This design was run with modified .lib files in place of the original ASAP7 PDK's. Gate delays, capacitances and power were changed (see the excerpt below), so these are not the results of the original ASAP7. The PDK's .lef, .gds and wire RC files are unchanged.

**src/rtl/extern_return_router_switch_node_multi.sv**
```systemverilog
`default_nettype none
// ============================================================================
// Module      : extern_return_router_switch_node_multi
// Description : One router stage of the extern return chain serving
//               NUM_LOCAL_PORTS local consumers. Each incoming word is steered
//               by its match counter either into the FIFO of one local port
//               or into a 2-entry registered skid toward the next node. When
//               a word goes downstream, its counter is rebased by
//               NUM_LOCAL_PORTS. Delivery is strictly in order: a stalled
//               destination blocks every later word.
// Ports       : clk, rst           - clock, synchronous active-high reset
//               in_valid/in_ready  - upstream handshake
//               in_match_counter   - route selector (CW bits)
//               in_data            - payload
//               pass_*             - downstream handshake, rebased selector,
//                                    payload
//               local_valid/ready  - per-port FIFO handshake
//               local_data         - port k at [k*DATA_WIDTH +: DATA_WIDTH]
//               local_count        - port k occupancy at [k*LW +: LW]
// Revision    : 1.0 - initial release
// ============================================================================
module extern_return_router_switch_node_multi #(
   parameter  int NUM_OUTPUT_PORTS = 8,
   parameter  int NUM_LOCAL_PORTS  = 2,
   parameter  int DATA_WIDTH       = 16,
   parameter  int LOCAL_FIFO_DEPTH = 4,
   localparam int CW               = $clog2(NUM_OUTPUT_PORTS) + 1,
   localparam int LW               = $clog2(LOCAL_FIFO_DEPTH) + 1
) (
   input  logic                                 clk,
   input  logic                                 rst,
   input  logic                                 in_valid,
   output logic                                 in_ready,
   input  logic [CW-1:0]                        in_match_counter,
   input  logic [DATA_WIDTH-1:0]                in_data,
   output logic                                 pass_valid,
   input  logic                                 pass_ready,
   output logic [CW-1:0]                        pass_match_counter,
   output logic [DATA_WIDTH-1:0]                pass_data,
   output logic [NUM_LOCAL_PORTS-1:0]           local_valid,
   input  logic [NUM_LOCAL_PORTS-1:0]           local_ready,
   output logic [NUM_LOCAL_PORTS*DATA_WIDTH-1:0] local_data,
   output logic [NUM_LOCAL_PORTS*LW-1:0]        local_count
);

   localparam int             c_ptr_w     = $clog2(LOCAL_FIFO_DEPTH);
   localparam int             c_slot_w    = CW + DATA_WIDTH;
   localparam logic [CW-1:0]  c_num_local = CW'(NUM_LOCAL_PORTS);
   localparam logic [LW-1:0]  c_depth     = LW'(LOCAL_FIFO_DEPTH);

   // Goes high the first cycle after reset is released; keeps in_ready low
   // throughout reset without a combinational path from rst.
   logic r_run;

   logic                       w_is_local;
   logic                       w_sel_full;
   logic                       w_skid_free;
   logic                       w_accept;
   logic                       w_pass_push;
   logic                       w_pass_pop;
   logic [CW-1:0]              w_pass_mc;
   logic [NUM_LOCAL_PORTS-1:0] w_full;
   logic [NUM_LOCAL_PORTS-1:0] w_push;
   logic [NUM_LOCAL_PORTS-1:0] w_pop;

   logic [1:0]                 r_skid_cnt;
   logic [c_slot_w-1:0]        r_slot0;
   logic [c_slot_w-1:0]        r_slot1;
   logic [c_slot_w-1:0]        w_slot_in;

   always_ff @(posedge clk) begin
      if (rst) r_run <= 1'b0;
      else     r_run <= 1'b1;
   end

   // ------------------------------------------------------------------------
   // Route decode and input acceptance
   // ------------------------------------------------------------------------
   assign w_is_local = (in_match_counter < c_num_local);
   assign w_pass_mc  = in_match_counter - c_num_local;

   always_comb begin
      w_sel_full = 1'b0;
      for (int k = 0; k < NUM_LOCAL_PORTS; k++) begin
         if (in_match_counter == CW'(k)) w_sel_full = w_full[k];
      end
   end

   assign w_skid_free = (r_skid_cnt != 2'd2);

   // Depends only on registered state and the selector, never on valid/ready.
   assign in_ready    = r_run & (w_is_local ? ~w_sel_full : w_skid_free);
   assign w_accept    = in_valid & in_ready;
   assign w_pass_push = w_accept & ~w_is_local;
   assign w_pass_pop  = pass_valid & pass_ready;

   // ------------------------------------------------------------------------
   // Local FIFOs, one per consumer
   // ------------------------------------------------------------------------
   generate
      for (genvar k = 0; k < NUM_LOCAL_PORTS; k++) begin : g_local
         logic [DATA_WIDTH-1:0] r_mem [LOCAL_FIFO_DEPTH];
         logic [c_ptr_w-1:0]    r_wr_ptr;
         logic [c_ptr_w-1:0]    r_rd_ptr;
         logic [LW-1:0]         r_count;

         assign w_full[k] = (r_count == c_depth);
         assign w_push[k] = w_accept & w_is_local & (in_match_counter == CW'(k));
         assign w_pop[k]  = (r_count != '0) & local_ready[k];

         always_ff @(posedge clk) begin
            if (w_push[k]) r_mem[r_wr_ptr] <= in_data;
         end

         always_ff @(posedge clk) begin
            if (rst) begin
               r_wr_ptr <= '0;
               r_rd_ptr <= '0;
               r_count  <= '0;
            end else begin
               if (w_push[k]) r_wr_ptr <= r_wr_ptr + c_ptr_w'(1);
               if (w_pop[k])  r_rd_ptr <= r_rd_ptr + c_ptr_w'(1);
               case ({w_push[k], w_pop[k]})
                  2'b10:   r_count <= r_count + LW'(1);
                  2'b01:   r_count <= r_count - LW'(1);
                  default: r_count <= r_count;
               endcase
            end
         end

         assign local_valid[k]                           = (r_count != '0);
         assign local_data[k*DATA_WIDTH +: DATA_WIDTH]   = r_mem[r_rd_ptr];
         assign local_count[k*LW +: LW]                  = r_count;
      end
   endgenerate

   // ------------------------------------------------------------------------
   // Pass skid: slot0 is always the head; slot1 holds the second entry.
   // ------------------------------------------------------------------------
   assign w_slot_in = {w_pass_mc, in_data};

   always_ff @(posedge clk) begin
      if (rst) begin
         r_skid_cnt <= 2'd0;
      end else begin
         case ({w_pass_push, w_pass_pop})
            2'b10:   r_skid_cnt <= r_skid_cnt + 2'd1;
            2'b01:   r_skid_cnt <= r_skid_cnt - 2'd1;
            default: r_skid_cnt <= r_skid_cnt;
         endcase
      end
   end

   // Payload slots carry no reset; occupancy alone decides validity.
   always_ff @(posedge clk) begin
      case ({w_pass_push, w_pass_pop})
         2'b10: begin
            if (r_skid_cnt == 2'd0) r_slot0 <= w_slot_in;
            else                    r_slot1 <= w_slot_in;
         end
         2'b01: begin
            r_slot0 <= r_slot1;
         end
         2'b11: begin
            if (r_skid_cnt == 2'd1) begin
               r_slot0 <= w_slot_in;
            end else begin
               r_slot0 <= r_slot1;
               r_slot1 <= w_slot_in;
            end
         end
         default: ;
      endcase
   end

   assign pass_valid                      = (r_skid_cnt != 2'd0);
   assign {pass_match_counter, pass_data} = r_slot0;

endmodule
`default_nettype wire

```
**config.mk**
```make
export PLATFORM = asap7
export DESIGN_NAME = extern_return_router_switch_node_multi
export DESIGN_NICKNAME = d
export VERILOG_FILES = /design/src/rtl/extern_return_router_switch_node_multi.sv
export SDC_FILE = /design/constraint.sdc
export NUM_CORES = 1
export LEC_CHECK = 0
export BC_NLDM_LIB_FILES = /design/modified/asap7sc7p5t_AO_RVT_FF_nldm_211120.lib /design/modified/asap7sc7p5t_INVBUF_RVT_FF_nldm_220122.lib /design/modified/asap7sc7p5t_OA_RVT_FF_nldm_211120.lib /design/modified/asap7sc7p5t_SIMPLE_RVT_FF_nldm_211120.lib /design/modified/asap7sc7p5t_SEQ_RVT_FF_nldm_220123.lib
export BUFFER_PORTS_ARGS = -buffer_cell BUFx4_ASAP7_75t_R
export CORE_MARGIN = 1
export CORE_UTILIZATION = 54
export CORNER = BC
export DETAILED_ROUTE_END_ITERATION = 10
export GPL_TIMING_DRIVEN = 1
export PLACE_DENSITY = 0.78
export RECOVER_POWER = 100
export SYNTH_ARGS = -nofsm -noshare
export SYNTH_HDL_FRONTEND = slang
export SYNTH_SLANG_ARGS = --single-unit
```
**constraint.sdc**
```tcl
# times in ps, capacitances in fF
create_clock -name clk -period 250 [get_ports clk]
set_clock_uncertainty 5 [all_clocks]
set_input_delay 25 -clock clk [delete_from_list [all_inputs] [get_ports clk]]
set_output_delay 25 -clock clk [all_outputs]
set_load 1 [all_outputs]
```
**asap7_excerpts/config.mk**
```make
# From asap7/config.mk (excerpt)
# The design's config.mk overrides what is set with ?=.
export DONT_USE_CELLS          = *x1p*_ASAP7* *xp*_ASAP7*
export DONT_USE_CELLS          += SDF* ICG*
export IO_PLACER_H             ?= M4
export IO_PLACER_V             ?= M5
export MIN_ROUTING_LAYER       ?= M2
export MIN_CLK_ROUTING_LAYER   ?= M4
export MAX_ROUTING_LAYER       ?= M7
```
**asap7_excerpts/tech.lef**
```lef
# From asap7/lef/asap7_tech_1x_201209.lef (excerpt)
LAYER M2
  TYPE ROUTING ;
  DIRECTION HORIZONTAL ;
  WIDTH 0.018 ;
  PITCH 0.045 0.036 ;
END M2
LAYER M3
  TYPE ROUTING ;
  DIRECTION VERTICAL ;
  PITCH 0.036 ;
  WIDTH 0.018 ;
END M3
LAYER M4
  TYPE ROUTING ;
  DIRECTION HORIZONTAL ;
  PITCH 0.048 ;
  WIDTH 0.024 ;
END M4
LAYER M5
  TYPE ROUTING ;
  DIRECTION VERTICAL ;
  PITCH 0.048 ;
  WIDTH 0.024 ;
END M5
LAYER M6
  TYPE ROUTING ;
  DIRECTION HORIZONTAL ;
  PITCH 0.064 ;
  WIDTH 0.032 ;
END M6
LAYER M7
  TYPE ROUTING ;
  DIRECTION VERTICAL ;
  PITCH 0.064 ;
  WIDTH 0.032 ;
  TYPE ROUTING ;
  DIRECTION VERTICAL ;
END M7
# From asap7/lef/asap7sc7p5t_28_R_1x_220121a.lef (excerpt)
SITE asap7sc7p5t
  CLASS CORE ;
  SIZE 0.054 BY 0.270 ;
END asap7sc7p5t
```
**asap7_excerpts/setRC.tcl**
```tcl
# From asap7/setRC.tcl (excerpt)
# Resistance in kohm and capacitance in fF, per um of wire. Final timing uses extracted values instead.
set_layer_rc -layer M2 -resistance 4.62311E-02 -capacitance 1.84542E-01
set_layer_rc -layer M3 -resistance 3.63251E-02 -capacitance 1.53955E-01
set_layer_rc -layer M4 -resistance 2.03083E-02 -capacitance 1.89434E-01
set_layer_rc -layer M5 -resistance 1.93005E-02 -capacitance 1.71593E-01
set_layer_rc -layer M6 -resistance 1.18619E-02 -capacitance 1.76146E-01
set_layer_rc -layer M7 -resistance 1.25311E-02 -capacitance 1.47030E-01
set_wire_rc -signal -resistance 3.23151E-02 -capacitance 1.73323E-01
set_wire_rc -clock -resistance 5.13971E-02 -capacitance 1.44549E-01
```
**asap7_excerpts/modified/cells.lib**
```liberty
/* Modified .lib (not the original ASAP7 values) */
/* An excerpt, not the whole library; the values are the modified ones that the flow read. It holds,
   for a selection of cell families, the type with the most instances after synthesis of the first
   run. Some cells of the worst setup path after layout of the first run are included. Some of that
   path's arcs have their delay table, with only the index points near the path's slews and loads.
   Of an arc's conditions, only those that set its delay on the path are kept. Further tables are
   examples, with their first few index points only. Units and nominal conditions, the same in each
   file, are given once. Other cells, attributes and tables are omitted. */
/* /design/modified/asap7sc7p5t_AO_RVT_FF_nldm_211120.lib (modified) */
library (asap7sc7p5t_AO_RVT_FF_nldm_211120) {
  delay_model : table_lookup;
  capacitive_load_unit (1,ff);
  leakage_power_unit : "1pW";
  time_unit : "1ps";
  voltage_unit : "1V";
  input_threshold_pct_fall : 50;
  input_threshold_pct_rise : 50;
  nom_voltage : 0.77;
  output_threshold_pct_fall : 50;
  output_threshold_pct_rise : 50;
  slew_lower_threshold_pct_fall : 10;
  slew_lower_threshold_pct_rise : 10;
  slew_upper_threshold_pct_fall : 90;
  slew_upper_threshold_pct_rise : 90;
  lu_table_template (delay_template_7x7_x1) {
    variable_1 : input_net_transition;
    variable_2 : total_output_net_capacitance;
  }
  cell (AO21x1_ASAP7_75t_R) {
    area : 0.08748;
    leakage_power () {
      value : 91.0368;
    }
    pin (Y) {
      direction : output;
      function : "(A1 * A2) + (B)";
      timing () {
        related_pin : "A2";
        timing_sense : positive_unate;
        timing_type : combinational;
        cell_fall (delay_template_7x7_x1) {
          index_1 ("10, 20");
          index_2 ("0.72, 1.44");
          values ( \
            "25.4701, 29.1676", \
            "29.9094, 33.6588" \
          );
        }
      }
      timing () {
        related_pin : "B";
        timing_sense : positive_unate;
        timing_type : combinational;
        when : "(!A1 * A2)";
        cell_fall (delay_template_7x7_x1) {
          index_1 ("20, 40");
          index_2 ("0.72, 1.44, 2.88");
          values ( \
            "31.1037, 34.8766, 41.3815", \
            "36.6188, 40.5359, 47.1745" \
          );
        }
      }
    }
    pin (A1) {
      direction : input;
      capacitance : 0.669609;
    }
    pin (A2) {
      direction : input;
      capacitance : 0.684907;
    }
    pin (B) {
      direction : input;
      capacitance : 0.68522;
    }
  }
}
/* /design/modified/asap7sc7p5t_INVBUF_RVT_FF_nldm_220122.lib (modified) */
library (asap7sc7p5t_INVBUF_RVT_FF_nldm_211120) {
  lu_table_template (delay_template_7x7_x1) {
    variable_1 : input_net_transition;
    variable_2 : total_output_net_capacitance;
  }
  cell (BUFx2_ASAP7_75t_R) {
    area : 0.0729;
    leakage_power () {
      value : 65.2339;
    }
    pin (Y) {
      direction : output;
      function : "A";
    }
    pin (A) {
      direction : input;
      capacitance : 0.807859;
    }
  }
  cell (BUFx4_ASAP7_75t_R) {
    area : 0.10206;
    pin (Y) {
      direction : output;
      function : "A";
      timing () {
        related_pin : "A";
        timing_sense : positive_unate;
        timing_type : combinational;
        cell_fall (delay_template_7x7_x1) {
          index_1 ("10, 20");
          index_2 ("2.88, 5.76");
          values ( \
            "21.6801, 24.4489", \
            "25.357, 28.1096" \
          );
        }
      }
    }
    pin (A) {
      direction : input;
      capacitance : 0.814752;
    }
  }
  cell (BUFx6f_ASAP7_75t_R) {
    area : 0.1458;
    pin (Y) {
      direction : output;
      function : "A";
      timing () {
        related_pin : "A";
        timing_sense : positive_unate;
        timing_type : combinational;
        cell_rise (delay_template_7x7_x1) {
          index_1 ("20, 40");
          index_2 ("5.76, 11.52, 23.04");
          values ( \
            "18.0201, 21.1202, 26.8714", \
            "21.7525, 24.9302, 30.6795" \
          );
        }
      }
    }
    pin (A) {
      direction : input;
      capacitance : 1.86642;
    }
  }
  cell (INVx1_ASAP7_75t_R) {
    area : 0.04374;
    leakage_power () {
      value : 25.4406;
    }
    pin (Y) {
      direction : output;
      function : "!A";
      timing () {
        related_pin : "A";
        timing_sense : negative_unate;
        timing_type : combinational;
        cell_rise (delay_template_7x7_x1) {
          index_1 ("5, 10");
          index_2 ("0.72, 1.44");
          values ( \
            "5.50842, 7.60293", \
            "7.07598, 9.38648" \
          );
        }
      }
    }
    pin (A) {
      direction : input;
      capacitance : 0.970877;
    }
  }
}
/* /design/modified/asap7sc7p5t_OA_RVT_FF_nldm_211120.lib (modified) */
library (asap7sc7p5t_OA_RVT_FF_nldm_211120) {
  lu_table_template (delay_template_7x7_x1) {
    variable_1 : input_net_transition;
    variable_2 : total_output_net_capacitance;
  }
  power_lut_template (power_template_7x7_x1) {
    variable_1 : input_transition_time;
    variable_2 : total_output_net_capacitance;
  }
  cell (OA21x2_ASAP7_75t_R) {
    area : 0.10206;
    leakage_power () {
      value : 118.393;
    }
    pin (Y) {
      direction : output;
      function : "(A1 * B) + (A2 * B)";
      timing () {
        related_pin : "A1";
        timing_sense : positive_unate;
        timing_type : combinational;
        cell_rise (delay_template_7x7_x1) {
          index_1 ("5, 10");
          index_2 ("1.44, 2.88, 5.76");
          values ( \
            "18.1471, 21.0833, 26.1127", \
            "19.8428, 22.7797, 27.8052" \
          );
        }
      }
      internal_power () {
        related_pin : "B";
        when : "(!A1 * A2)";
        rise_power (power_template_7x7_x1) {
          index_1 ("5, 10, 20");
          index_2 ("1.44, 2.88, 5.76");
          values ( \
            "0.223311, 0.233645, 0.245161", \
            "0.217243, 0.226891, 0.23902", \
            "0.212351, 0.219256, 0.223509" \
          );
        }
      }
    }
    pin (A1) {
      direction : input;
      capacitance : 0.587439;
    }
    pin (A2) {
      direction : input;
      capacitance : 0.616065;
    }
    pin (B) {
      direction : input;
      capacitance : 0.604505;
    }
  }
}
/* /design/modified/asap7sc7p5t_SIMPLE_RVT_FF_nldm_211120.lib (modified) */
library (asap7sc7p5t_SIMPLE_RVT_FF_nldm_250407) {
  lu_table_template (delay_template_7x7) {
    variable_1 : input_net_transition;
    variable_2 : total_output_net_capacitance;
  }
  power_lut_template (power_template_7x7) {
    variable_1 : input_transition_time;
    variable_2 : total_output_net_capacitance;
  }
  cell (AND2x2_ASAP7_75t_R) {
    area : 0.08748;
    cell_leakage_power : 54.8337;
    leakage_power () {
      value : 54.8337;
    }
    pin (Y) {
      direction : output;
      function : "(A * B)";
      timing () {
        related_pin : "A";
        timing_sense : positive_unate;
        timing_type : combinational;
        cell_rise (delay_template_7x7) {
          index_1 ("5, 10");
          index_2 ("1.44, 2.88, 5.76");
          values ( \
            "22.8693, 26.7852, 33.5402", \
            "24.3957, 28.3079, 35.054" \
          );
        }
      }
    }
    pin (A) {
      direction : input;
      capacitance : 0.565527;
    }
    pin (B) {
      direction : input;
      capacitance : 0.577011;
    }
  }
  cell (NAND2x1_ASAP7_75t_R) {
    area : 0.08748;
    cell_leakage_power : 51.8462;
    leakage_power () {
      value : 51.8462;
    }
    pin (Y) {
      direction : output;
      function : "(!A) + (!B)";
      timing () {
        related_pin : "A";
        timing_sense : negative_unate;
        timing_type : combinational;
        cell_rise (delay_template_7x7) {
          index_1 ("5, 10, 20");
          index_2 ("0.72, 1.44, 2.88");
          values ( \
            "10.7018, 13.4649, 18.836", \
            "12.9637, 15.7433, 21.151", \
            "16.9661, 20.2734, 25.8943" \
          );
        }
      }
      internal_power () {
        related_pin : "B";
        rise_power (power_template_7x7) {
          index_1 ("5, 10");
          index_2 ("0.72, 1.44");
          values ( \
            "0.31597, 0.345458", \
            "0.288184, 0.313767" \
          );
        }
      }
    }
    pin (A) {
      direction : input;
      capacitance : 1.52136;
    }
    pin (B) {
      direction : input;
      capacitance : 1.52358;
    }
  }
  cell (NOR2x1_ASAP7_75t_R) {
    area : 0.08748;
    cell_leakage_power : 29.8174;
    leakage_power () {
      value : 29.8174;
    }
    pin (Y) {
      direction : output;
      function : "(!A * !B)";
    }
    pin (A) {
      direction : input;
      capacitance : 1.13302;
    }
    pin (B) {
      direction : input;
      capacitance : 1.14836;
    }
  }
  cell (NOR2x2_ASAP7_75t_R) {
    area : 0.1458;
    pin (Y) {
      direction : output;
      function : "(!A * !B)";
      timing () {
        related_pin : "B";
        timing_sense : negative_unate;
        timing_type : combinational;
        cell_fall (delay_template_7x7) {
          index_1 ("10, 20, 40");
          index_2 ("1.44, 2.88, 5.76");
          values ( \
            "12.7565, 16.2605, 22.4999", \
            "15.8149, 20.4488, 27.8718", \
            "19.907, 25.9307, 35.6352" \
          );
        }
      }
    }
    pin (A) {
      direction : input;
      capacitance : 2.19264;
    }
    pin (B) {
      direction : input;
      capacitance : 2.31564;
    }
  }
  cell (OR4x1_ASAP7_75t_R) {
    area : 0.10206;
    cell_leakage_power : 74.4362;
    leakage_power () {
      value : 74.4362;
    }
    pin (Y) {
      direction : output;
      function : "(A) + (B) + (C) + (D)";
      timing () {
        related_pin : "A";
        timing_sense : positive_unate;
        timing_type : combinational;
        cell_rise (delay_template_7x7) {
          index_1 ("5, 10, 20");
          index_2 ("0.72, 1.44, 2.88");
          values ( \
            "11.9822, 14.4562, 19.096", \
            "13.6943, 16.1713, 20.8246", \
            "16.0543, 18.5807, 23.2737" \
          );
        }
      }
    }
    pin (A) {
      direction : input;
      capacitance : 0.716054;
    }
    pin (B) {
      direction : input;
      capacitance : 0.668873;
    }
    pin (C) {
      direction : input;
      capacitance : 0.667444;
    }
    pin (D) {
      direction : input;
      capacitance : 0.687183;
    }
  }
  cell (XNOR2x2_ASAP7_75t_R) {
    area : 0.16038;
    cell_leakage_power : 149.734;
    leakage_power () {
      value : 149.734;
    }
    pin (Y) {
      direction : output;
      function : "(A * B) + (!A * !B)";
      timing () {
        related_pin : "A";
        timing_sense : non_unate;
        timing_type : combinational;
        cell_rise (delay_template_7x7) {
          index_1 ("5, 10");
          index_2 ("1.44, 2.88");
          values ( \
            "20.3206, 22.5426", \
            "21.4529, 23.6802" \
          );
        }
      }
    }
    pin (A) {
      direction : input;
      capacitance : 1.42856;
    }
    pin (B) {
      direction : input;
      capacitance : 1.33893;
    }
  }
}
/* /design/modified/asap7sc7p5t_SEQ_RVT_FF_nldm_220123.lib (modified) */
library (asap7sc7p5t_SEQ_RVT_FF_nldm_220123) {
  lu_table_template (delay_template_7x7) {
    variable_1 : input_net_transition;
    variable_2 : total_output_net_capacitance;
  }
  power_lut_template (passive_power_template_7x1) {
    variable_1 : input_transition_time;
  }
  cell (DFFHQNx1_ASAP7_75t_R) {
    area : 0.2916;
    leakage_power () {
      value : 105.489;
    }
    pin (QN) {
      direction : output;
      function : "IQN";
    }
    pin (CLK) {
      direction : input;
      capacitance : 0.756914;
      internal_power () {
        when : "(!D * !QN)";
        fall_power (passive_power_template_7x1) {
          index_1 ("5, 10, 20");
          values ( \
            "0.729938, 0.724046, 0.718802" \
          );
        }
      }
    }
    pin (D) {
      direction : input;
      capacitance : 0.900957;
    }
    ff (IQN,IQNN) {
      clocked_on : "CLK";
      next_state : "!D";
    }
  }
  cell (DFFHQNx2_ASAP7_75t_R) {
    area : 0.30618;
    pin (QN) {
      direction : output;
      function : "IQN";
      timing () {
        related_pin : "CLK";
        timing_sense : non_unate;
        timing_type : rising_edge;
        cell_rise (delay_template_7x7) {
          index_1 ("20, 40");
          index_2 ("1.44, 2.88, 5.76");
          values ( \
            "62.6784, 68.2252, 77.0664", \
            "68.0865, 73.6433, 82.4835" \
          );
        }
      }
    }
    pin (CLK) {
      direction : input;
      capacitance : 0.756841;
    }
    pin (D) {
      direction : input;
      capacitance : 0.901252;
    }
    ff (IQN,IQNN) {
      clocked_on : "CLK";
      next_state : "!D";
    }
  }
}
```
The following results are with the modified .lib, not the original.
Yosys cells after proc, flatten, opt, wreduce, memory -nomap -nowiden. Memory sizes are Yosys's and may differ from the RTL's. A register that Yosys moved wholly into a read port is not among the register bits. Index checks and enable logic that the tools add are counted.

Register bits: 57. RAM bits: 128. Input port bits: 26. Output and inout bits: 62. Logic and storage cells: 83. Memories kept: 2.

Add/sub/neg operators: 11. Order comparisons: 1. Eq/ne operators: 15. Mux-type cells: 21. Bitwise operators: 11. Reductions and logical operators: 12.

Memory list: g_local[0].r_mem (depth 4, bits a word 16, read ports 1, clocked after memory_dff 1, write ports 1, RTL line 102) `logic [DATA_WIDTH-1:0] r_mem [LOCAL_FIFO_DEPTH];`; g_local[1].r_mem (depth 4, bits a word 16, read ports 1, clocked after memory_dff 1, write ports 1, RTL line 102).

Operators with widths (number): 20-bit 2-to-1 mux (4); 20-bit one-hot mux with 3 select lines (1); 20-bit one-hot mux with 2 select lines (1); 3-bit one-hot mux with 2 select lines (2); 2-bit by 1-bit adder with 2-bit output, second input constant (5); 2-bit nonzero test (5); 1-bit AND (9); 3-bit nonzero test (3); 2-bit by 1-bit == test with 1-bit output, second input constant (4); 2-bit == test, second input constant (4); 1-bit 2-to-1 mux (8); 2-bit 2-to-1 mux (4); 2-bit != test, second input constant (4); 3-bit by 1-bit adder with 3-bit output, second input constant (2); 3-bit == test, second input constant (2); 3-bit by 1-bit subtractor with 3-bit output, second input constant (2); 4-bit by 1-bit == test with 1-bit output, second input constant (1); 4-bit logical NOT (1); 4-bit by 2-bit less-than comparator with 1-bit output, second input constant (1); 2-bit one-hot mux with 2 select lines (1); 4-bit by 2-bit subtractor with 4-bit output, second input constant (1); 3-bit AND reduction (1); 2-bit logical NOT (1); 1-bit NOT (2); 2 further kinds (2).

Logic depth before layout (Yosys ltp). Gate-level depths: netlist of the first run.

Depth after elaboration: 11. Gate-level depth with buffers: 8.

Worst setup path after synthesis of the first run. Ideal clock, no wire load.

Kind: reg2reg. Start: register r_skid_cnt[0]. End: register r_slot0[18]. Arrival: 268.9 ps. Required time: 230.0 ps. Setup slack: -38.9 ps. Cell stages (with the launch flop): 7. Buffers on the path: 1. Clock period less this slack: 288.9 ps. Cells stage by stage: DFFHQNx1 > NAND2x2 > AND2x4 > BUFx2 > AND3x1 > AOI211x1 > AOI21x1.

RTL lines: from (decl) (RTL line 66) `logic [1:0] r_skid_cnt;`; from (signal assigned) (RTL line 147) `2'b10: r_skid_cnt <= r_skid_cnt + 2'd1;`; from (signal assigned) (RTL line 148) `2'b01: r_skid_cnt <= r_skid_cnt - 2'd1;`; from (signal assigned) (RTL line 149) `default: r_skid_cnt <= r_skid_cnt;`; 2-bit nonzero test * (RTL line 176) `assign pass_valid = (r_skid_cnt != 2'd0);`; via pass_valid (RTL line 36) `output logic pass_valid,`; 1-bit AND * (RTL line 95) `assign w_pass_pop = pass_valid & pass_ready;`; 2-bit == test or 2-bit by 1-bit == test with 1-bit output (tied branches) (RTL line 156) `case ({w_pass_push, w_pass_pop})`; 2-bit != test (no line) or 3-bit nonzero test (tied branches); 2-bit AND reduction (no line); to (signal assigned) (RTL line 158) `if (r_skid_cnt == 2'd0) r_slot0 <= w_slot_in;`; to (signal assigned) (RTL line 162) `r_slot0 <= r_slot1;`; to (signal assigned) (RTL line 166) `r_slot0 <= w_slot_in;`; to (decl) (RTL line 67) `logic [c_slot_w-1:0] r_slot0;`.

The timed path passes the listed nets; every way through them passes the cells marked *. A chain may end at the register's enable or synchronous reset.

The excerpt's cells in the synthesized netlist of the first run.
Cells by type: DFFHQNx1 (number 189, area 55.112 um^2); NAND2x1 (number 182, area 15.921 um^2); OA21x2 (number 153, area 15.615 um^2); INVx1 (number 117, area 5.118 um^2); AO21x1 (number 87, area 7.611 um^2); BUFx2 (number 42, area 3.062 um^2); NOR2x1 (number 41, area 3.587 um^2); AND2x2 (number 16, area 1.400 um^2); XNOR2x2 (number 13, area 2.085 um^2); OR4x1 (number 13, area 1.327 um^2); BUFx6f (number 2, area 0.292 um^2); other types (19) (number 123, area 14.332 um^2); total (number 978, area 125.461 um^2).

Slew, load and delay along the final worst setup path of the first run. Extracted parasitics: loads include the wires, and delays are computed at the effective capacitance, not at the whole load.

Kind: reg2out. Launch clock arrival: 80.3 ps.

Arcs: DFFHQNx2 (pins CLK->QN, edge in and out rise->rise, wire delay to the input 0.0 ps, input slew 20.8 ps, load 2.90 fF, cell delay 68.5 ps); BUFx6f (pins A->Y, edge in and out rise->rise, wire delay to the input 0.1 ps, input slew 29.0 ps, load 16.47 fF, cell delay 23.4 ps); BUFx6f (pins A->Y, edge in and out rise->rise, wire delay to the input 4.9 ps, input slew 27.6 ps, load 11.00 fF, cell delay 21.4 ps); NOR2x2 (pins B->Y, edge in and out rise->fall, wire delay to the input 2.1 ps, input slew 18.0 ps, load 1.00 fF, cell delay 13.8 ps); AO21x1 (pins B->Y, edge in and out fall->fall, wire delay to the input 0.1 ps, input slew 28.9 ps, load 0.75 fF, cell delay 33.7 ps); AO21x1 (pins A2->Y, edge in and out fall->fall, wire delay to the input 0.1 ps, input slew 13.1 ps, load 1.08 fF, cell delay 28.6 ps); BUFx4 (pins A->Y, edge in and out fall->fall, wire delay to the input 0.1 ps, input slew 16.4 ps, load 1.12 fF, cell delay 22.4 ps).

Arrival: 299.6 ps. Required time: 220.0 ps. Setup slack: -79.6 ps.

The following results are with the modified .lib, not the original.
==> reports/qor.csv, run 1 <==
stage,metric,value,unit
worst_setup_path,crit_path_max_fanout,9,
timing,period_needed,330,ps
power,pwr-share-comb,30.6,%
worst_setup_path,end_kind,output pin,
detailed_routing,wl,2870,µm
detailed_routing,drt_iter0_drc,209,
power,ir_worst_vdd,8.61,mV
synth,synthesis.nets,1004,
cts,numCtsBuffers,17,
global_routing,grt_max_degree,21,
final_layout,n_antenna_cell,0,
synth,synthSimpleGateAreaFrac,19.8,%
power,pwr-share-seq,40.0,%
detailed_routing,via_count,9532,
global_routing,grt_pass1_wl,4230,µm
cts,htreeDepth,4,
place,gp_congestion,0.536,
synth,synthAdderAreaFrac,0,%
die,start_util,54.7,%
timing,max_slew.worst_pin.slew,82.4,ps
global_routing,m3_usage,21.6,%
timing,rsz0062_at_grt,yes,
synth,synth.distinct_cells,30,
global_routing,busiest_layer,M2,
hold_path,holdCritPathClass,in2reg,
timing,slew_viol_final,0,
die,core-area,229,µm²
die,rows,56,
global_routing,m2_usage,26.8,%
power,p_switching,1.17,mW
synth,synth_xor_area_share,1.66,%
global_routing,grtUsageTotal,11.0,%
worst_setup_path,cp.required,220,ps
cts,clockBufferDepth,2,
worst_setup_path,start_kind,flop,
power,clock_power_share,29.4,%
timing,setup_slack,-79.6,ps
worst_setup_path,path_cells,BUFx6f > BUFx6f > NOR2x2 > AO21x1 > AO21x1 > BUFx4,
timing,setup_viol,200,
synth,synth.ff_latch_count,189,
synth,avgSynthCellArea,0.128,µm²
outcome,violations,setup timing,
final_layout,finalNetCount,1250,
worst_setup_path,cp_slowest_cell,DFFHQNx2,
timing,maxSlewHeadroom,74.2,%
synth,syn_inst,978,
final_layout,syn2layout_area_growth,31.7,%
detailed_routing,dr.pass1.iters,4,
cts,clkTransAtPathRegs,21,ps
synth,syn-cell-area,125,µm²
timing,fmax,3.03,GHz
power,p_per_area,24400,nW/µm²
timing,hold_violations,0,
worst_setup_path,crit_arrival,300,ps
cts,clk_latency,80,ps
power,intPower,2.86,mW
final_layout,layout_commonest_cell,DFFHQNx1,
die,die-area,297,µm²
cts,tritoncts,built,
place,port_buffers,87,
synth,yosys_warnings,1,
power,leakage,105,nW
detailed_routing,via_per_inst,7.07,
timing,fin_crit_sh,132,%
die,die_y,17.2,µm
final_layout,layout_common_cells,"DFFHQNx1, OA21x2, NAND2x1",
power,switching_share,29.0,%
synth,synth_compound_area_share,26.5,%
final_layout,finish.utilization,72.0,%
place,dpl.hpwl,1580,µm
die,die_w,17.2,µm
worst_setup_path,worst_path_largest_cell_delay,68,ps
final_layout,final_layout_size_suffix_gt1_share,54.6,%
power,p_total,4.03,mW
die,ios,88,
synth,ys_seq_area_share,43.9,%
job,max_cap_violations,0,
detailed_routing,ant_nets,0,
global_routing,m4_usage,2.38,%
cts,cts.sinks,189,
detailed_routing,drc_errors,0,
worst_setup_path,crit_type,reg2out,
global_routing,overflow,0,
detailed_routing,post_drt_wl_per_cell,2.13,µm
global_routing,grt_pass1_vias,8512,
cts,root_buffer,BUFx4,
synth,synth_comb_area_leader,compound AO/OA/AOI/OAI gates,
outcome,status,"complete, but fails checks",
-- area by class of cell --
class / count / area, µm²
Multi-Input combinational cell: 612 / 66.6
Fill cell: 1007 / 64.2
Sequential cell: 189 / 55.2
Timing Repair Buffer: 287 / 30.2
Inverter: 117 / 5.21
Clock buffer: 23 / 3.98
Tap cell: 112 / 3.27
Clock inverter: 9 / 0.729
-- final timing paths --
| check | startpoint | endpoint | slack, ps | depth (start not counted) |
|---|---|---|---|---|
| max reg2reg | r_skid_cnt[1]$_SDFFE_PP0P_ | r_slot0[12]$_DFFE_PP_ | -26 | 8 |
| min reg2reg | r_slot0[17]$_DFFE_PP_ | r_slot0[17]$_DFFE_PP_ | 50 | 1 |
| min | local_ready[0] | g_local[0].r_count[1]$_SDFFE_PP0P_ | 0.9 | 5 |
| max | flop | local_data[10] | -80 | 6 |
-- synth_stat cells --
| library cell | number | area, µm² |
|---|---|---|
| AND2x2 | 16 | 1.40 |
| BUFx6f | 2 | 0.292 |
| XNOR2x2 | 13 | 2.08 |
| AND3x1 | 7 | 0.612 |
| OR4x1 | 13 | 1.33 |
| BUFx2 | 42 | 3.06 |
| AOI211x1 | 2 | 0.350 |
| AOI22x1 | 4 | 0.583 |
| NAND2x2 | 2 | 0.292 |
| DFFHQNx1 | 189 | 55.1 |
| AO21x1 | 87 | 7.61 |
| OA211x2 | 47 | 5.48 |
| OA21x2 | 153 | 15.6 |
| NAND2x1 | 182 | 15.9 |
| AND2x4 | 1 | 0.146 |
| OR2x2 | 1 | 0.0875 |
| OAI22x1 | 1 | 0.146 |
| AO31x2 | 2 | 0.467 |
| NOR2x1 | 41 | 3.59 |
| INVx1 | 117 | 5.12 |
| NOR3x2 | 1 | 0.292 |
| AOI21x1 | 18 | 2.10 |
| BUFx4f | 2 | 0.233 |
| AO221x1 | 3 | 0.437 |
| OR3x1 | 7 | 0.612 |
| NAND3x1 | 2 | 0.321 |
| OAI21x1 | 4 | 0.467 |
| OR4x2 | 1 | 0.117 |
| AND4x1 | 1 | 0.102 |
| BUFx3 | 17 | 1.49 |
-- flip-flops by register name, indices dropped and copies added (netlist names), named ones only --
name,cells
g_local.r_count,6
g_local.r_mem,128
g_local.r_rd_ptr,4
g_local.r_wr_ptr,4
r_run,1
r_skid_cnt,2
r_slot0,20
r_slot1,20
-- worst max-delay path, delay by kind of cell (launching register included) --
kind	cells	cell delay, ps
flip-flops	1	68
buffers and inverters	3	67
AO/OA/AOI/OAI	2	62
AND/OR/NAND/NOR	1	14
-- kinds of logic after synthesis --
logic type             after synthesis
AO/OA/AOI/OAI                      321
XOR/XNOR                            13
buffers and inverters              180
flip-flops                         189
AND/OR/NAND/NOR                    275
-- power by group through the flow --
stage               combinational, mW  sequential (mW)  clock (mW)
floorplan                       0.692             1.63           0
global route                     1.27             1.62        1.21
global placement                 1.07             1.64           0
detailed placement               1.08             1.64           0
CTS                              1.17             1.60        1.18
finish                           1.23             1.61        1.18
-- routing by layer --
metal / part of all wire, % / wire (µm) / up-vias
M2: 38 / 1080 / 5149
M3: 49 / 1410 / 616
M7: 0 / 0 / -
M5: 2.4 / 68 / 0
M6: 0 / 0 / 0
M1: - / - / 3690
M4: 11 / 310 / 77
-- repair_timing --
item                       4_1_cts  5_1_grt
pin swaps                       21       26
hold endpoints to repair       160        1
setup buffers                   30       17
setup endpoints to repair       95      191
cloned                          18       13
hold buffers                    57        1
gates resized for setup         98      131
-- through the flow --
step                instance area [µm²]  hold slack [ps]  cells  TNS [ps]  worst slack, ps
floorplan                           127             14.5    978     -1644            -18.7
global placement                    140             40.1   1186     -2056            -26.2
detailed placement                  140             40.8   1186     -2128            -30.3
CTS                                 157           0.0870   1322     -3048            -76.5
global route                        165           0.0489   1349     -5650            -87.4
finish                              165            0.934   1349     -4788            -79.6
No activity file was read; power rests on OpenSTA's default activity.
==> inputs of run 2 (changes only) <==
--- a/config.mk
+++ b/config.mk
@@ -14,6 +14,7 @@
 export GPL_TIMING_DRIVEN = 1
 export PLACE_DENSITY = 0.78
 export RECOVER_POWER = 100
+export SKIP_LAST_GASP = 1
 export SYNTH_ARGS = -nofsm -noshare
 export SYNTH_HDL_FRONTEND = slang
 export SYNTH_SLANG_ARGS = --single-unit
The following results are with the modified .lib, not the original.
==> reports/qor.csv, run 2 (synthesis gave the netlist of run 1 again) <==
stage,metric,value,unit,change
global_routing,grtUsageTotal,11.0,%,-0.037 points
global_routing,overflow,0,,unchanged
final_layout,fillers,973,,-3.4%
final_layout,largest_reg_flops,128,,unchanged
power,leakage,106,nW,+1.3%
final_layout,n_antenna_cell,0,,unchanged
detailed_routing,dr.pass1.iters,6,,+2
power,p_total,4.06,mW,+0.71%
timing,fmax,3.04,GHz,+0.17%
worst_setup_path,start_kind,flop,,
place,place_ws,-30.3,ps,unchanged
worst_setup_path,crit_family,flip-flops,,
timing,slew_viol_final,0,,unchanged
die,ios,88,,unchanged
outcome,status,"complete, but fails checks",,
job,max_cap_violations,0,,unchanged
detailed_routing,wl_m2,1050,µm,-3.0%
final_layout,final_layout_size_suffix_gt1_share,55.8,%,+1.2 points
cts,clockBufferDepth,2,,unchanged
die,die-area,297,µm²,unchanged
timing,whs,1.29,ps,+0.352 ps
timing,setup_tns,-4908,ps,-120 ps
place,dpl.cell_count,1186,,unchanged
final_layout,finalNetCount,1251,,+0.080%
final_layout,syn2layout_area_growth,32.6,%,
detailed_routing,via_count,9567,,+0.37%
worst_setup_path,r2r_cells,7,,-1
detailed_routing,wl_m4,345,µm,+11%
cts,htreeDepth,4,,unchanged
place,post_dp_cell_area,140,µm²,unchanged
final_layout,finish.utilization,72.5,%,+0.50 points
worst_setup_path,end_kind,output pin,,
die,core-area,229,µm²,unchanged
outcome,violations,setup timing,,
detailed_routing,drt_iter0_drc,194,,-7.2%
final_layout,layout_common_cells,"DFFHQNx1, OA21x2, INVx1",,
timing,setup_viol,204,,+2.0%
detailed_routing,drc_errors,0,,unchanged
worst_setup_path,path_cells,BUFx6f > BUFx6f > NOR2x1 > AO21x1 > AO21x1 > BUFx4,,
final_layout,design_area,166,µm²,+0.69%
worst_setup_path,r2r_slack,-25,ps,about the same
power,ir_worst_vdd,9.16,mV,+6.5%
cts,numCtsBuffers,17,,unchanged
detailed_routing,via_per_inst,7.09,,+0.29%
die,start_util,54.7,%,unchanged
hold_path,min_path_cells,5,,unchanged
final_layout,layout_commonest_cell,DFFHQNx1,,
global_routing,grt_pass1_wl,4220,µm,-0.31%
die,die_y,17.2,µm,unchanged
global_routing,grt_max_degree,21,,unchanged
cts,clk_latency,80,ps,about the same
detailed_routing,post_drt_wl_per_cell,2.13,µm,+0.13%
final_layout,final_cells,1350,,+0.074%
worst_setup_path,worst-path-buf-inv,3,,unchanged
cts,clkTransAtPathRegs,21,ps,about the same
worst_setup_path,crit_type,reg2out,,
place,port_buffers,87,,unchanged
worst_setup_path,crit_path_max_fanout,9,,unchanged
global_routing,grt_pass1_vias,8488,,-0.28%
cts,cts.sinks,189,,unchanged
timing,max_slew.worst_pin.slew,82.2,ps,-0.221 ps
final_layout,regMostFlops,g_local.r_mem,,
timing,hold_violations,0,,unchanged
detailed_routing,wl_m3,1410,µm,-0.21%
place,dpl.hpwl,1580,µm,unchanged
worst_setup_path,cp_slowest_cell,DFFHQNx2,,
die,rows,56,,unchanged
cts,tritoncts,built,,
timing,rsz0062_at_grt,yes,,
final_layout,reg_top3,"g_local.r_mem: 128 flops, r_slot0: 20 flops, r_slot1: 20 flops",,
timing,setup_slack,-79.1,ps,+0.564 ps
timing,period_needed,329,ps,-0.564 ps
place,gp_congestion,0.536,,unchanged
timing,maxSlewHeadroom,74.3,%,about the same
detailed_routing,ant_nets,0,,unchanged
power,p_per_area,24400,nW/µm²,about the same
worst_setup_path,cp.required,220,ps,about the same
hold_path,holdCritPathClass,in2reg,,
timing,fin_crit_sh,132,%,-0.23 points
cts,root_buffer,BUFx4,,
die,die_w,17.2,µm,unchanged
detailed_routing,wl,2880,µm,+0.21%
worst_setup_path,crit_arrival,299,ps,about the same
worst_setup_path,crit_cells,6,,unchanged
worst_setup_path,worst_path_largest_cell_delay,68,ps,about the same
## run 2: tightest hold or removal path, stage by stage
cell	delay [ps]
BUFx2	11
BUFx4	21
AND3x1	22
OAI21x1	11
AOI21x1	13
## run 2: final timing paths
kind                                           start                                 end
setup / recovery                                flop                      local_data[10]
hold reg to reg                r_slot0[17]$_DFFE_PP_               r_slot0[17]$_DFFE_PP_
hold / removal                        local_ready[0]  g_local[0].r_count[1]$_SDFFE_PP0P_
setup reg to reg  g_local[1].r_count[2]$_SDFFE_PP0P_    g_local[1].r_mem[0][9]$_DFFE_PP_
## run 2: layout make-up
type,count,area [µm²],share of cell area [%]
inverters,117,5.19,3.12
flip-flops and latches,189,55.2,33.2
multi-input cells,612,67.5,40.6
well taps,112,3.27,1.96
clock inverters,9,0.729,0.438
repair buffers,288,30.5,18.3
clock buffers,23,3.98,2.39
## run 2: report_power, final
group          switching [mW]  internal, mW
Sequential              0.195          1.44
Clock                   0.586         0.594
Combinational           0.402         0.845
## run 2: what timing repair did
action                                  in CTS  in global routing
hold buffers                                57                  1
hold endpoints to repair                   160                  1
endpoints found under the setup margin      95                205
gates resized for setup                     91                150
pin swaps                                   19                 27
setup buffers                               30                 17
cloned                                      18                 14
## run 2: layer usage
layer  global-route usage, %  vias to the layer above  share of wire [%]
M1                         -                     3692                  -
M2                      26.7                     5134                 36
M3                      21.6                      664                 49
M4                      2.35                       77                 12
M5                      2.91                        0                2.5
M6                         0                        0                  0
M7                         0                        -                  0
==> inputs of run 3 (changes only) <==
--- a/config.mk
+++ b/config.mk
@@ -14,6 +14,7 @@
 export GPL_TIMING_DRIVEN = 1
 export PLACE_DENSITY = 0.78
 export RECOVER_POWER = 100
+export SKIP_CTS_REPAIR_TIMING = 1
 export SKIP_LAST_GASP = 1
 export SYNTH_ARGS = -nofsm -noshare
 export SYNTH_HDL_FRONTEND = slang
The following results are with the modified .lib, not the original.
==> reports/qor.csv, run 3 (synthesis gave the netlist of run 1 again) <==
stage,metric,value,unit,change
worst_setup_path,cp.required,220,ps,about the same
final_layout,reg_top3,"g_local.r_mem: 128 flops, r_slot0: 20 flops, r_slot1: 20 flops",,
cts,htreeDepth,4,,unchanged
detailed_routing,drc_errors,0,,unchanged
final_layout,n_antenna_cell,0,,unchanged
final_layout,fillers,1063,,+9.2%
die,ios,88,,unchanged
timing,setup_viol,184,,-9.8%
place,port_buffers,87,,unchanged
detailed_routing,via_per_inst,7.04,,-0.72%
die,die_y,17.2,µm,unchanged
timing,slew_viol_final,0,,unchanged
detailed_routing,drt_iter0_drc,167,,-14%
place,post_dp_cell_area,140,µm²,unchanged
power,p_total,3.96,mW,-2.3%
worst_setup_path,crit_arrival,304,ps,+5 ps
worst_setup_path,cp_slowest_cell,DFFHQNx2,,
timing,setup_slack,-83.8,ps,-4.79 ps
global_routing,grt_pass1_vias,7749,,-8.7%
die,start_util,54.7,%,unchanged
power,p_per_area,24500,nW/µm²,+0.68%
cts,numCtsBuffers,17,,unchanged
worst_setup_path,end_kind,output pin,,
worst_setup_path,crit_path_max_fanout,15,,+6
place,dpl.hpwl,1580,µm,unchanged
job,max_cap_violations,0,,unchanged
timing,maxSlewHeadroom,74.6,%,+0.25 points
place,gp_congestion,0.536,,unchanged
cts,cts.sinks,189,,unchanged
cts,clk_latency,80,ps,about the same
final_layout,layout_commonest_cell,DFFHQNx1,,
detailed_routing,via_count,9400,,-1.7%
cts,root_buffer,BUFx4,,
final_layout,layout_common_cells,"DFFHQNx1, OA21x2, NAND2x1",,
global_routing,grtUsageTotal,9.30,%,-1.7 points
detailed_routing,post_drt_wl_per_cell,2.08,µm,-2.4%
worst_setup_path,crit_family,buffers and inverters,,
timing,hold_violations,0,,unchanged
worst_setup_path,start_kind,flop,,
detailed_routing,ant_nets,0,,unchanged
global_routing,grt_pass1_wl,3650,µm,-13%
detailed_routing,dr.pass1.iters,4,,-2
power,leakage,100,nW,-5.5%
power,ir_worst_vdd,8.61,mV,-6.1%
final_layout,syn2layout_area_growth,28.7,%,
worst_setup_path,path_cells,BUFx6f > BUFx6f > NOR2x1 > AO21x1 > AO21x1 > BUFx4,,
outcome,violations,setup timing,,
worst_setup_path,worst-path-buf-inv,3,,unchanged
die,rows,56,,unchanged
final_layout,final_layout_size_suffix_gt1_share,52.4,%,-3.4 points
global_routing,grt_max_degree,31,,+48%
timing,max_slew.worst_pin.slew,81.4,ps,-0.794 ps
timing,fin_crit_sh,134,%,+1.9 points
final_layout,regMostFlops,g_local.r_mem,,
worst_setup_path,worst_path_largest_cell_delay,65,ps,-4 ps
hold_path,holdCritPathClass,in2reg,,
timing,period_needed,334,ps,+4.79 ps
final_layout,largest_reg_flops,128,,unchanged
cts,clockBufferDepth,2,,unchanged
global_routing,overflow,0,,unchanged
final_layout,ff_latch_area,55.2,µm²,unchanged
timing,rsz0062_at_grt,yes,,
die,core-area,229,µm²,unchanged
final_layout,finish.utilization,70.4,%,-2.2 points
die,die_w,17.2,µm,unchanged
timing,fmax,3.00,GHz,-1.4%
cts,tritoncts,built,,
final_layout,multi_input_area,65.1,µm²,-3.5%
final_layout,design_area,161,µm²,-3.0%
worst_setup_path,crit_type,reg2out,,
die,die-area,297,µm²,unchanged
cts,clkTransAtPathRegs,21,ps,about the same
detailed_routing,wl,2780,µm,-3.4%
final_layout,finalNetCount,1237,,-1.1%
outcome,status,"complete, but fails checks",,
timing,setup_tns,-5011,ps,-103 ps
run 3: cell types whose count changed in the layout (fill, tap and decap cells not counted), sizes merged:
| cell | delta |
|---|---|
| NAND2 | -1 |
| OAI21 | -1 |
| BUF | -12 |
run 3: final cells by class:
type	count	area share, %
flip-flops and latches	189	34.2
repair buffers	276	17.3
inverters	117	3.20
clock buffers	23	2.47
multi-input cells	610	40.3
clock inverters	9	0.452
well taps	112	2.02
run 3: path summary, 6_finish.rpt:
check | slack, ps | startpoint | cells after the start | to
hold reg to reg | 49 | r_slot0[17]$_DFFE_PP_ | 1 | r_slot0[17]$_DFFE_PP_
setup reg to reg | -29 | g_local[0].r_count[2]$_SDFFE_PP0P_ | 7 | g_local[0].r_mem[1][9]$_DFFE_PP_
hold / removal | 0.2 | local_ready[0] | 5 | g_local[0].r_count[1]$_SDFFE_PP0P_
setup / recovery | -84 | flop | 6 | local_data[10]
run 3: power by group:
group          switching (mW)  internal [mW]
registers               0.169           1.44
logic                   0.387          0.792
clock network           0.586          0.594
run 3: worst min-delay path, stage by stage:
cell and delay [ps]:
BUFx2 11, BUFx4 21, AND3x1 22, OAI21x1 11, AOI21x1 12
run 3: per-stage QoR:
stage | std cells | hold WS, ps | worst slack, ps
3_3_place_gp | 1186 | 40.1 | -26.2
2_1_floorplan | 978 | 14.5 | -18.7
6_report | 1336 | 0.231 | -83.8
5_1_grt | 1336 | 0.233 | -89.3
4_1_cts | 1218 | -45.8 | -82.5
3_5_place_dp | 1186 | 40.8 | -30.3
run 3: per-layer routing:
metal  GRT usage [%]  wire [µm]
M2              23.1       1050
M3              17.5       1310
M4              2.25        338
M5              2.77         81
M6                 0          0
M7                 0          0
